## config.mk

```make
export PLATFORM = asap7
export DESIGN_NAME = operand_fetch
export DESIGN_NICKNAME = d
export VERILOG_FILES = /design/src/rtl/operand_fetch.sv
export SDC_FILE = /design/constraint.sdc
export NUM_CORES = 1
export LEC_CHECK = 0
export BUFFER_PORTS_ARGS = -buffer_cell BUFx2_ASAP7_75t_R
export CORE_AREA = 1 1 11.3 11.5
export CORNER = BC
export CTS_BUF_LIST = BUFx16f_ASAP7_75t_R
export CTS_CLUSTER_SIZE = 24
export DETAILED_ROUTE_END_ITERATION = 12
export DIE_AREA = 0 0 12.3 12.5
export GPL_TIMING_DRIVEN = 0
export PLACE_DENSITY = 0.89
export REMOVE_ABC_BUFFERS = 1
export SYNTH_ARGS = -nofsm -noshare
export SYNTH_HDL_FRONTEND = slang
export SYNTH_SLANG_ARGS = --single-unit
export TNS_END_PERCENT = 10
```

## constraint.sdc

```tcl
# times in ps, capacitances in fF
create_clock -name clk -period 340 [get_ports clk]
set_clock_uncertainty 5 [all_clocks]
set_input_delay 0 -clock clk [delete_from_list [all_inputs] [get_ports clk]]
set_output_delay 0 -clock clk [all_outputs]
set_load 0.5 [all_outputs]
```

## src/rtl/operand_fetch.sv

```systemverilog
// Decode/operand-fetch stage: decodes a 16-bit instruction, reads two operands from the register file, and registers the result toward execute.
// Latency is 1 cycle. A pending-write scoreboard stalls the input on RAW/WAW hazards, and flush/backpressure hold off new input.
// Optional macro OPF_WB_BYPASS_EN forwards same-cycle writeback data into a stalled source.
module operand_fetch #(
    parameter int PC_W = 8
) (
    input  logic            clk,
    input  logic            rst_n,
    input  logic            in_valid,
    output logic            in_ready,
    input  logic [15:0]     in_instr,
    input  logic [PC_W-1:0] in_pc,
    output logic [2:0]      read_reg1,
    output logic [2:0]      read_reg2,
    input  logic [15:0]     reg1,
    input  logic [15:0]     reg2,
    input  logic            wb_wr_en,
    input  logic [2:0]      wb_reg,
    input  logic [15:0]     wb_data,
    input  logic            flush,
    output logic            out_valid,
    input  logic            out_ready,
    output logic [3:0]      out_op,
    output logic [2:0]      out_rd,
    output logic            out_wr,
    output logic [15:0]     out_a,
    output logic [15:0]     out_b,
    output logic [15:0]     out_imm,
    output logic [PC_W-1:0] out_pc,
    output logic            out_illegal
);

    localparam logic [3:0] OP_ADD  = 4'd0;
    localparam logic [3:0] OP_SUB  = 4'd1;
    localparam logic [3:0] OP_AND  = 4'd2;
    localparam logic [3:0] OP_OR   = 4'd3;
    localparam logic [3:0] OP_ADDI = 4'd4;
    localparam logic [3:0] OP_LW   = 4'd5;
    localparam logic [3:0] OP_SW   = 4'd6;
    localparam logic [3:0] OP_BEQ  = 4'd7;
    localparam logic [3:0] OP_JMP  = 4'd8;

    logic [3:0]  dec_op;
    logic [2:0]  dec_rd;
    logic [2:0]  dec_rs1;
    logic [2:0]  dec_rs2;
    logic        dec_use1;
    logic        dec_use2;
    logic        dec_wr;
    logic        dec_illegal;
    logic [15:0] dec_imm;

    logic [7:0]      pend_q, pend_d;
    logic            out_valid_q, out_valid_d;
    logic [3:0]      out_op_q, out_op_d;
    logic [2:0]      out_rd_q, out_rd_d;
    logic            out_wr_q, out_wr_d;
    logic [15:0]     out_a_q, out_a_d;
    logic [15:0]     out_b_q, out_b_d;
    logic [15:0]     out_imm_q, out_imm_d;
    logic [PC_W-1:0] out_pc_q, out_pc_d;
    logic            out_illegal_q, out_illegal_d;

    logic byp1, byp2;
    logic haz1, haz2, haz_waw, hazard;
    logic accept, leave;

    assign dec_op    = in_instr[15:12];
    assign dec_rd    = in_instr[11:9];
    assign dec_rs1   = in_instr[8:6];
    assign dec_rs2   = in_instr[5:3];
    assign read_reg1 = dec_rs1;
    assign read_reg2 = dec_rs2;

    always_comb begin
        dec_use1    = 1'b0;
        dec_use2    = 1'b0;
        dec_wr      = 1'b0;
        dec_illegal = 1'b0;
        dec_imm     = {{10{in_instr[5]}}, in_instr[5:0]};
        case (dec_op)
            OP_ADD, OP_SUB, OP_AND, OP_OR: begin
                dec_use1 = 1'b1;
                dec_use2 = 1'b1;
                dec_wr   = 1'b1;
            end
            OP_ADDI, OP_LW: begin
                dec_use1 = 1'b1;
                dec_wr   = 1'b1;
            end
            OP_SW, OP_BEQ: begin
                dec_use1 = 1'b1;
                dec_use2 = 1'b1;
            end
            OP_JMP:  dec_imm = {{4{in_instr[11]}}, in_instr[11:0]};
            4'd9:    dec_illegal = 1'b0;
            default: dec_illegal = 1'b1;
        endcase
    end

    // Same-cycle writeback to a pending source can stand in for the stale register file read.
`ifdef OPF_WB_BYPASS_EN
    assign byp1 = pend_q[dec_rs1] & wb_wr_en & (wb_reg == dec_rs1);
    assign byp2 = pend_q[dec_rs2] & wb_wr_en & (wb_reg == dec_rs2);
`else
    logic unused_wb_data;
    assign unused_wb_data = ^wb_data;
    assign byp1 = 1'b0;
    assign byp2 = 1'b0;
`endif

    // The instruction sitting in the output register has not set its pending bit yet.
    assign haz1 = dec_use1 & ((pend_q[dec_rs1] & !byp1) |
                  (out_valid_q & out_wr_q & (out_rd_q == dec_rs1)));
    assign haz2 = dec_use2 & ((pend_q[dec_rs2] & !byp2) |
                  (out_valid_q & out_wr_q & (out_rd_q == dec_rs2)));
    assign haz_waw = dec_wr & pend_q[dec_rd];
    assign hazard  = haz1 | haz2 | haz_waw;

    assign in_ready = !hazard & !flush & (!out_valid_q | out_ready);
    assign accept   = in_valid & in_ready;
    assign leave    = out_valid_q & out_ready & !flush;

    always_comb begin
        pend_d = pend_q;
        if (wb_wr_en)
            pend_d[wb_reg] = 1'b0;
        if (leave & out_wr_q)
            pend_d[out_rd_q] = 1'b1;
    end

    always_comb begin
        out_valid_d   = out_valid_q;
        out_op_d      = out_op_q;
        out_rd_d      = out_rd_q;
        out_wr_d      = out_wr_q;
        out_a_d       = out_a_q;
        out_b_d       = out_b_q;
        out_imm_d     = out_imm_q;
        out_pc_d      = out_pc_q;
        out_illegal_d = out_illegal_q;
        if (accept) begin
            out_valid_d   = 1'b1;
            out_op_d      = dec_op;
            out_rd_d      = dec_rd;
            out_wr_d      = dec_wr;
            out_a_d       = !dec_use1 ? 16'h0000 : (byp1 ? wb_data : reg1);
            out_b_d       = !dec_use2 ? 16'h0000 : (byp2 ? wb_data : reg2);
            out_imm_d     = dec_imm;
            out_pc_d      = in_pc;
            out_illegal_d = dec_illegal;
        end else if (flush | (out_valid_q & out_ready)) begin
            out_valid_d = 1'b0;
        end
    end

    always_ff @(posedge clk or negedge rst_n) begin
        if (!rst_n) begin
            pend_q        <= '0;
            out_valid_q   <= 1'b0;
            out_op_q      <= '0;
            out_rd_q      <= '0;
            out_wr_q      <= 1'b0;
            out_a_q       <= '0;
            out_b_q       <= '0;
            out_imm_q     <= '0;
            out_pc_q      <= '0;
            out_illegal_q <= 1'b0;
        end else begin
            pend_q        <= pend_d;
            out_valid_q   <= out_valid_d;
            out_op_q      <= out_op_d;
            out_rd_q      <= out_rd_d;
            out_wr_q      <= out_wr_d;
            out_a_q       <= out_a_d;
            out_b_q       <= out_b_d;
            out_imm_q     <= out_imm_d;
            out_pc_q      <= out_pc_d;
            out_illegal_q <= out_illegal_d;
        end
    end

    assign out_valid   = out_valid_q;
    assign out_op      = out_op_q;
    assign out_rd      = out_rd_q;
    assign out_wr      = out_wr_q;
    assign out_a       = out_a_q;
    assign out_b       = out_b_q;
    assign out_imm     = out_imm_q;
    assign out_pc      = out_pc_q;
    assign out_illegal = out_illegal_q;

endmodule

```

==> reports/metrics.cfg, run 1 <==
[logic_synthesis]
synth_seq_cells=70
synthAdderAreaFrac_pct=0
synth_comb_area_leader=simple AND/OR/NAND/NOR gates
synth_area_um2=57.4
synth-xor-area-share_pct=1.68
yosys_warnings=1
synthTopCellsByArea=DFFASRHQNx1 (46%), AND4x1 (8.4%), AO21x1 (7.0%)
synth_cells=433
synth_cell_type_count=27
avgSynthCellArea_um2=0.133
synth_compound_area_share_pct=17.4
yosys.area_share.simple_pct=22.4
yosysTopAreaCellShare_pct=46.2
synth_top_area_cell=DFFASRHQNx1
ys_seq_area_share_pct=46.2

[die]
die-area_um2=154
num_rows=38
core_um2=105
io_pins=154
die_x_um=12.3
die_h_um=12.5
initial_core_util_pct=54.6

[worst_setup_path]
cpPeakStageDelay_ps=84
worstSetupPathType=flop to flop
startpoint_type=flop
worstPathCellList=XNOR2x2 > OR5x1 > AO31x2 > NAND3x1 > AO21x1
crit_fanout=64
end_kind=flop
crit_arrival_ps=351
worstPathRequired_ps=357
slowest_stage=NAND3x1

[grt]
grt_pass1_wl_um=2490
grtUsageTotal_pct=12.5
grt_max_degree=71
gr-total-overflow=0
grt_pass1_vias=5139

[clocking]
cts_buffers=9
clock_path_buffers=2
cts_root_buf=BUFx16f
path_clk_slew_ps=8
clock_latency_ps=38
tritoncts=done
clock-sinks=70
cts_resized=0
htreeDepth=3

[route]
highest_layer=M5
drt-m2-wl_um=459
vias=5391
drtAntennaViolNets=0
first_iter_violations=115
routedWlPerCell_um=1.97
viasPerCell=6.79
m4_length_um=236
drc=0
wl_m3_um=803
routed_wl_um=1570
dr.pass1.iters=4

[timing]
final_hold_viol_count=12
slew_violations=0
finalSetupViolations=0
hold_ws_ps=-5.01
max_slew_margin_pct=15.8
setup_tns_ps=0
period_share_pct=98.4
finalCriticalPeriod_ps=335
tightestPinTransition_ps=269
rsz0062_at_grt=no
fmax_ghz=2.99

[place]
place_hpwl_um=980
port-buffer-count=137
placed_cell_area_um2=70.5
routabilityCongestion=0.569

[pwr]
power.density_nw_per_um2=14200
peakVddDrop_v=0.00693
leakagePower_nw=40.7

[cells_and_area]
fin_area_um2=81.4
n_antenna_cell=0
fin_nets=794
layout_commonest_cell=BUFx2
synthToLayoutAreaGrowth_pct=41.7
drive_gt1_share_pct=39.8
most-common-layout-cells=BUFx2 (234), INVx1 (88), DFFASRHQNx1 (70), TIEHIx1 (70), AND4x1 (47)

[outcome]
violations=negative hold slack
status=finished, violations left

[job]
maxCapViolCount=0

[hold_path]
hp-class=primary input to asynchronous set/reset pin

==> power by group <==
part | internal (mW) | switching (mW)
Combinational | 0.185 | 0.169
Sequential | 0.357 | 0.0475
Clock | 0.249 | 0.148
==> critical path, delay by kind of cell (launching register included) <==
kind / cells / cell delay [ps]
compound gates: 2 / 91
flops: 1 / 57
simple gates: 2 / 118
xor+xnor: 1 / 31
==> metal layers <==
layer,GRT usage (%),up-vias
M7,0,-
M6,0,0
M5,4.02,0
M4,3.93,77
M3,27.0,559
M2,26.1,2809
M1,-,1946
==> cells in the mapped netlist <==
| master | n |
|---|---|
| AOI21x1 | 26 |
| AND2x2 | 10 |
| AOI221x1 | 1 |
| NAND2x1 | 27 |
| XNOR2x2 | 6 |
| BUFx4f | 1 |
| BUFx3 | 6 |
| BUFx2 | 35 |
| OA22x2 | 2 |
| AND4x1 | 47 |
| NAND3x1 | 1 |
| DFFASRHQNx1 | 70 |
| AND3x1 | 2 |
| OR5x1 | 2 |
| AO21x1 | 46 |
| OA21x2 | 3 |
| AO32x1 | 9 |
| NOR2x1 | 17 |
| OR4x1 | 1 |
| OR2x2 | 1 |
| OR3x1 | 8 |
| OA211x2 | 4 |
| AND5x1 | 16 |
| INVx1 | 88 |
| AOI211x1 | 1 |
| TIEHIx1 | 1 |
| AO31x2 | 2 |
==> cell families (layout without fill, tap and decap cells) <==
kind of cell              Yosys count  count (layout)
AOI/OAI and AO/OA                  94              94
xor gates and xnor gates            6               6
buffers and inverters             130             345
DFF                                70              70
other                               1              70
and+or+nand+nor                   132             133
==> cell type report <==
cell class / instances / area [um2]
clock buffers: 9 / 2.89
clock inverters: 7 / 0.510
fillers: 407 / 23.9
inverters: 88 / 3.85
multi-input cells: 233 / 24.1
flip-flops and latches: 70 / 26.5
well taps: 76 / 2.22
tie cells: 70 / 3.06
repair buffers: 241 / 18.2
==> timing repair <==
action / 4_1_cts / 5_1_grt
cloned: 1 / 0
pin swaps: 1 / 1
setup buffers: 0 / 2
hold buffers: 97 / 0
setup endpoints to repair: 15 / 37
endpoints found under the hold margin: 63 / 0
==> stage by stage <==
step                power, mW  hold slack [ps]  setup WS, ps  std cells  utilization [%]
detailed placement      0.727             10.1         -15.7        678             67.0
floorplan               0.588            -21.9          -233        460                -
global route             1.19             1.63          5.21        794             77.3
finish                   1.16            -5.01          5.50        794             77.3
CTS                      1.15           0.0459          2.55        792             77.1
global placement        0.723             9.96          -366        673             66.0
==> worst paths after layout <==
path / startpoint / slack (ps) / cells past startpoint / end
worst min register to register: out_b[2]$_DFFE_PN0P_ / 34 / 1 / out_b[2]$_DFFE_PN0P_
worst max register to register: out_rd[0]$_DFFE_PN0P_ / 5 / 5 / out_a[3]$_DFFE_PN0P_
max in group asynchronous: rst_n / 269 / 1 / out_imm[10]$_DFFE_PN0P_
worst max-delay path: out_rd[0]$_DFFE_PN0P_ / 5 / 5 / out_a[3]$_DFFE_PN0P_
min in group clk: wb_reg[0] / -0.4 / 4 / pend_q[7]$_DFF_PN0_
worst min-delay path: rst_n / -5 / 1 / out_b[1]$_DFFE_PN0P_
==> sequential cells by signal, indices dropped and copies added (netlist names) <==
register     count
pend_q           8
out_valid        1
out_b           16
out_pc           8
out_a           16
out_op           4
out_illegal      1
out_rd           3
out_wr           1
out_imm         12
(Power assumes the default switching activity.)
==> inputs of run 2 (changes only) <==
--- a/config.mk
+++ b/config.mk
@@ -6,14 +6,14 @@
 export NUM_CORES = 1
 export LEC_CHECK = 0
 export BUFFER_PORTS_ARGS = -buffer_cell BUFx2_ASAP7_75t_R
-export CORE_AREA = 1 1 11.3 11.5
+export CORE_AREA = 1 1 14.3 14.5
 export CORNER = BC
 export CTS_BUF_LIST = BUFx16f_ASAP7_75t_R
 export CTS_CLUSTER_SIZE = 24
 export DETAILED_ROUTE_END_ITERATION = 12
-export DIE_AREA = 0 0 12.3 12.5
+export DIE_AREA = 0 0 15.3 15.5
 export GPL_TIMING_DRIVEN = 0
-export PLACE_DENSITY = 0.89
+export PLACE_DENSITY = 0.68
 export REMOVE_ABC_BUFFERS = 1
 export SYNTH_ARGS = -nofsm -noshare
 export SYNTH_HDL_FRONTEND = slang
==> reports/metrics.cfg, run 2 (same netlist as run 1, synthesis figures left out) <==
[outcome]
status=finished clean  ; was finished, violations left

[place]
place_hpwl_um=1010  ; was 980 um
port-buffer-count=137  ; unchanged
routabilityCongestion=0.535  ; was 0.569
dp_slack_ps=-33.9  ; was -15.7 ps
placed_cells=700  ; was 678
placed_cell_area_um2=71.2  ; was 70.5 um2

[die]
num_rows=49  ; was 38
die_x_um=15.3  ; was 12.3 um
core_um2=175  ; was 105 um2
initial_core_util_pct=32.8  ; was 54.6%
die_h_um=15.5  ; was 12.5 um
io_pins=154  ; unchanged
die-area_um2=237  ; was 154 um2

[worst_setup_path]
crit_buf_inv=3  ; was 0
slowest_stage=AOI211x1  ; was NAND3x1
ff2ff_setup_slack_ps=4  ; was 5 ps
worstPathCellList=AND2x2 > AO21x1 > AOI221x1 > AOI211x1 > BUFx6f > BUFx6f > NAND3x2 > BUFx16f > AO21x1  ; was XNOR2x2 > OR5x1 > AO31x2 > NAND3x1 > AO21x1
crit_fanout=40  ; was 64
worstSetupPathType=flop to flop  ; unchanged
path_delay_family=compound AO/OA/AOI/OAI gates  ; was simple AND/OR/NAND/NOR gates
startpoint_type=flop  ; unchanged
reg2regPathDepth=9  ; was 5
end_kind=flop  ; unchanged
cpPeakStageDelay_ps=52  ; was 84 ps
worstPathRequired_ps=358  ; was 357 ps
reg2reg_from=pend_q[1]$_DFF_PN0_  ; was out_rd[0]$_DFFE_PN0P_
r2r_end=out_a[10]$_DFFE_PN0P_  ; was out_a[3]$_DFFE_PN0P_
crit_arrival_ps=354  ; was 351 ps

[cells_and_area]
layout_commonest_cell=BUFx2  ; unchanged
n_fill_cell=867  ; was 407
n_antenna_cell=0  ; unchanged
fin_nets=799  ; was 794
drive_gt1_share_pct=40.1  ; was 39.8%
synthToLayoutAreaGrowth_pct=43.9  ; was 41.7%
most-common-layout-cells=BUFx2 (239), INVx1 (89), DFFASRHQNx1 (70), TIEHIx1 (70), AND4x1 (47)  ; was BUFx2 (234), INVx1 (88), DFFASRHQNx1 (70), TIEHIx1 (70), AND4x1 (47)
fin_area_um2=82.7  ; was 81.4 um2
final-instance-count-excl-fill=821  ; was 794

[clocking]
clock-sinks=70  ; unchanged
htreeDepth=3  ; unchanged
clock_latency_ps=38  ; about the same
cts_buffers=9  ; unchanged
clock_path_buffers=2  ; unchanged
tritoncts=done  ; unchanged
path_clk_slew_ps=9  ; was 8 ps
cts_root_buf=BUFx16f  ; unchanged
cts_resized=0  ; unchanged

[timing]
period_share_pct=98.8  ; was 98.4%
rsz0062_at_grt=no  ; unchanged
max_slew_margin_pct=25.2  ; was 15.8%
fmax_ghz=2.98  ; was 2.99 GHz
tightestPinTransition_ps=239  ; was 269 ps
layout_setup_ws_ps=4.08  ; was 5.50 ps
finalSetupViolations=0  ; unchanged
finalCriticalPeriod_ps=336  ; was 335 ps
final_hold_viol_count=0  ; was 12
slew_violations=0  ; unchanged

[grt]
grt_pass1_vias=5272  ; was 5139
gr-total-overflow=0  ; unchanged
grt_pass1_wl_um=2580  ; was 2490 um
grtUsageTotal_pct=8.52  ; was 12.5%
grt_max_degree=71  ; unchanged

[route]
first_iter_violations=115  ; unchanged
vias=5259  ; was 5391
routedWlPerCell_um=1.99  ; was 1.97 um
viasPerCell=6.41  ; was 6.79
drc=0  ; unchanged
drtAntennaViolNets=0  ; unchanged
routed_wl_um=1630  ; was 1570 um
dr.pass1.iters=2  ; was 4

[job]
maxCapViolCount=0  ; unchanged

[hold_path]
worstHoldStart=in_pc[1]
min_path_cells=5
whs_endpoint=out_pc[1]$_DFFE_PN0P_
hp-class=primary input to flop  ; was primary input to asynchronous set/reset pin

[pwr]
peakVddDrop_v=0.00325  ; was 0.00693 V
leakagePower_nw=40.9  ; was 40.7 nW
power.density_nw_per_um2=14000  ; was 14200 nW/um2

## run 2: cell count changes in the layout (fill, tap and decap cells not counted), sizes merged
cell  previous run  this run
AO31             2         4
BUF            250       253
## run 2: layout make-up
| cell class | count | area (um2) | area share [%] |
|---|---|---|---|
| clock buffers | 9 | 2.89 | 3.49 |
| clock inverters | 7 | 0.510 | 0.617 |
| inverters | 88 | 3.85 | 4.66 |
| multi-input cells | 235 | 24.6 | 29.7 |
| flip-flops and latches | 70 | 26.5 | 32.1 |
| well taps | 98 | 2.86 | 3.46 |
| tie cells | 70 | 3.06 | 3.70 |
| repair buffers | 244 | 18.4 | 22.2 |
## run 2: timing repair
action	CTS	global route
hold buffers	102	0
endpoints found under the setup margin	40	0
hold endpoints to repair	63	0
setup buffers	0	0
## run 2: layer usage
layer / wire length [um] / GRT usage, % / vias up / part of all wire (%)
M7: 0 / 0 / - / 0
M6: 0 / 0 / 0 / 0
M5: 66 / 2.62 / 0 / 4.0
M4: 205 / 3.21 / 76 / 13
M3: 792 / 17.3 / 385 / 49
M2: 567 / 18.5 / 2836 / 35
M1: - / - / 1962 / -
## run 2: worst register-to-register path: stages (launching register included)
cell         delay (ps)
DFFASRHQNx1          51
AND2x2               21
AO21x1               17
AOI221x1             18
AOI211x1             53
BUFx6f               33
BUFx6f               25
NAND3x2              32
BUFx16f              29
AO21x1               36
## run 2: worst max-delay path by stage
stage	from	end	slack (ps)	depth (start not counted)
4_1_cts	pend_q[3]$_DFF_PN0_	out_a[8]$_DFFE_PN0P_	17	9
3_3_place_gp	pend_q[1]$_DFF_PN0_	out_a[10]$_DFFE_PN0P_	-399	6
5_1_grt	pend_q[1]$_DFF_PN0_	out_a[6]$_DFFE_PN0P_	2	9
6_report	pend_q[1]$_DFF_PN0_	out_a[10]$_DFFE_PN0P_	4	9
2_1_floorplan	pend_q[3]$_DFF_PN0_	out_a[0]$_DFFE_PN0P_	-233	6
3_5_place_dp	in_instr[15]	out_a[6]$_DFFE_PN0P_	-34	8
## run 2: power breakdown
group	switching, mW	total, mW	internal, mW
registers	0.0463	0.403	0.357
logic	0.167	0.353	0.186
clock network	0.149	0.398	0.249
total	0.362	1.15	0.792
## run 2: stage by stage
stage / TNS (ps) / hold WS (ps) / total power, mW / utilization, %
after CTS: 0 / 1.60 / 1.16 / 47.2
after floorplan: -13672 / -21.9 / 0.588 / -
final: 0 / 2.47 / 1.15 / 47.2
after global routing: 0 / 1.63 / 1.19 / 47.2
after detailed placement: -1082 / 10.2 / 0.729 / 40.7
after global placement: -23445 / 10.0 / 0.728 / 40.1
==> inputs of run 3 (changes only) <==
==> constraint.sdc (replaced) <==
# times in ps, capacitances in fF
create_clock -name clk -period 340 [get_ports clk]
set_clock_uncertainty 5 [all_clocks]
set_input_delay 17 -clock clk [delete_from_list [all_inputs] [get_ports clk]]
set_output_delay 17 -clock clk [all_outputs]
set_load 0.5 [all_outputs]
==> reports/metrics.cfg, run 3 (same netlist as run 1, synthesis figures left out) <==
[pwr]
power.density_nw_per_um2=14600  ; was 14000 nW/um2
seqPwrFrac_pct=35.5  ; was 34.9%
peakVddDrop_v=0.00325  ; about the same
swShare_pct=31.4  ; about the same
finalPower_mw=1.13  ; was 1.15 mW
internal_power_uw=778  ; was 792 uW
leakagePower_nw=37.8  ; was 40.9 nW
p_sw_uw=357  ; was 362 uW
p_comb_share_pct=29.4  ; was 30.6%
pwr-share-clk_pct=35.1  ; was 34.5%

[clocking]
cts_root_buf=BUFx16f  ; unchanged
cts_resized=0  ; unchanged
tritoncts=done  ; unchanged
cts_buffers=9  ; unchanged
clock-sinks=70  ; unchanged
path_clk_slew_ps=9  ; about the same
clock_path_buffers=2  ; unchanged
htreeDepth=3  ; unchanged
clock_latency_ps=38  ; about the same

[die]
initial_core_util_pct=32.8  ; unchanged
die_x_um=15.3  ; unchanged
num_rows=49  ; unchanged
io_pins=154  ; unchanged
die-area_um2=237  ; unchanged
core_um2=175  ; unchanged
die_h_um=15.5  ; unchanged

[worst_setup_path]
worstPathRequired_ps=358  ; about the same
startpoint_type=flop  ; unchanged
crit_fanout=40  ; unchanged
crit_arrival_ps=354  ; about the same
worstSetupPathType=flop to flop  ; unchanged
end_kind=flop  ; unchanged
reg2regPathDepth=9  ; unchanged

[timing]
hold_ws_ps=3.13  ; was 2.47 ps
setup_tns_ps=0  ; unchanged
finalCriticalPeriod_ps=336  ; about the same
period_share_pct=98.9  ; was 98.8%
final_hold_viol_count=0  ; unchanged
finalSetupViolations=0  ; unchanged
tightestPinTransition_ps=246  ; was 239 ps
rsz0062_at_grt=no  ; unchanged
max_slew_margin_pct=23.0  ; was 25.2%
fmax_ghz=2.97  ; was 2.98 GHz
slew_violations=0  ; unchanged
layout_setup_ws_ps=3.59  ; was 4.08 ps

[cells_and_area]
drive_gt1_share_pct=33.8  ; was 40.1%
final_util_pct=44.4  ; was 47.2%
synthToLayoutAreaGrowth_pct=35.2  ; was 43.9%
layout_commonest_cell=BUFx2  ; unchanged
fin_area_um2=77.6  ; was 82.7 um2
most-common-layout-cells=BUFx2 (170), INVx1 (89), DFFASRHQNx1 (70), TIEHIx1 (70), AND4x1 (47)  ; was BUFx2 (239), INVx1 (89), DFFASRHQNx1 (70), TIEHIx1 (70), AND4x1 (47)
fin_nets=730  ; was 799
n_antenna_cell=0  ; unchanged
final-instance-count-excl-fill=752  ; was 821

[hold_path]
hp-class=primary input to flop  ; unchanged
min_path_cells=3  ; was 5

[place]
place_hpwl_um=1010  ; unchanged
placed_cell_area_um2=71.2  ; unchanged
routabilityCongestion=0.535  ; unchanged
placed_cells=700  ; unchanged
dp_slack_ps=-50.9  ; was -33.9 ps
port-buffer-count=137  ; unchanged

[route]
routedWlPerCell_um=2.07  ; was 1.99 um
drtAntennaViolNets=0  ; unchanged
dr.pass1.iters=4  ; was 2
vias=4958  ; was 5259
first_iter_violations=115  ; unchanged
drc=0  ; unchanged
viasPerCell=6.59  ; was 6.41
routed_wl_um=1560  ; was 1630 um

[grt]
grtUsageTotal_pct=8.12  ; was 8.52%
grt_pass1_vias=4878  ; was 5272
grt_pass1_wl_um=2450  ; was 2580 um
grt_max_degree=71  ; unchanged
gr-total-overflow=0  ; unchanged

[outcome]
status=finished clean  ; unchanged

[job]
maxCapViolCount=0  ; unchanged

## run 3: cell count changes in the layout (fill, tap and decap cells not counted), sizes merged
cell	delta
BUF	-69
## run 3: power groups by stage
stage                     sequential [mW]  combinational [mW]  clock [mW]
after floorplan                     0.400               0.187           0
after global placement              0.406               0.321           0
after detailed placement            0.407               0.321           0
after CTS                           0.403               0.335       0.402
after global routing                0.407               0.353       0.413
final                               0.403               0.334       0.398
## run 3: cell type report
cell class,count,area (um2)
clock buffers,9,2.89
clock inverters,7,0.510
fillers,892,97.4
inverters,88,3.85
multi-input cells,235,24.6
flip-flops and latches,70,26.5
well taps,98,2.86
tie cells,70,3.06
repair buffers,175,13.4
## run 3: what timing repair did
action | 4_1_cts | 5_1_grt
hold buffers | 32 | 1
endpoints found under the hold margin | 30 | 1
setup buffers | 0 | 0
setup endpoints to repair | 40 | 0
## run 3: path summary, 6_finish.rpt
path,to,from,slack (ps)
min in group asynchronous,out_a[4]$_DFFE_PN0P_,rst_n,26
worst min register to register,out_b[1]$_DFFE_PN0P_,out_b[1]$_DFFE_PN0P_,35
worst min-delay path,out_op[2]$_DFFE_PN0P_,in_instr[14],3
worst max-delay path,out_a[10]$_DFFE_PN0P_,pend_q[1]$_DFF_PN0_,4
worst max register to register,out_a[10]$_DFFE_PN0P_,pend_q[1]$_DFF_PN0_,4
max in group asynchronous,out_b[10]$_DFFE_PN0P_,rst_n,261
## run 3: routing by layer
layer	global-route usage [%]	wire, um
M2	18.0	558
M3	16.0	739
M4	3.28	192
M5	2.55	65
M6	0	0
M7	0	0
## run 3: worst max-delay path: stages (launching register included)
cell	delay, ps
DFFASRHQNx1	51
AND2x2	21
AO21x1	17
AOI221x1	18
AOI211x1	54
BUFx6f	33
BUFx6f	22
NAND3x2	28
BUFx16f	29
AO21x1	20
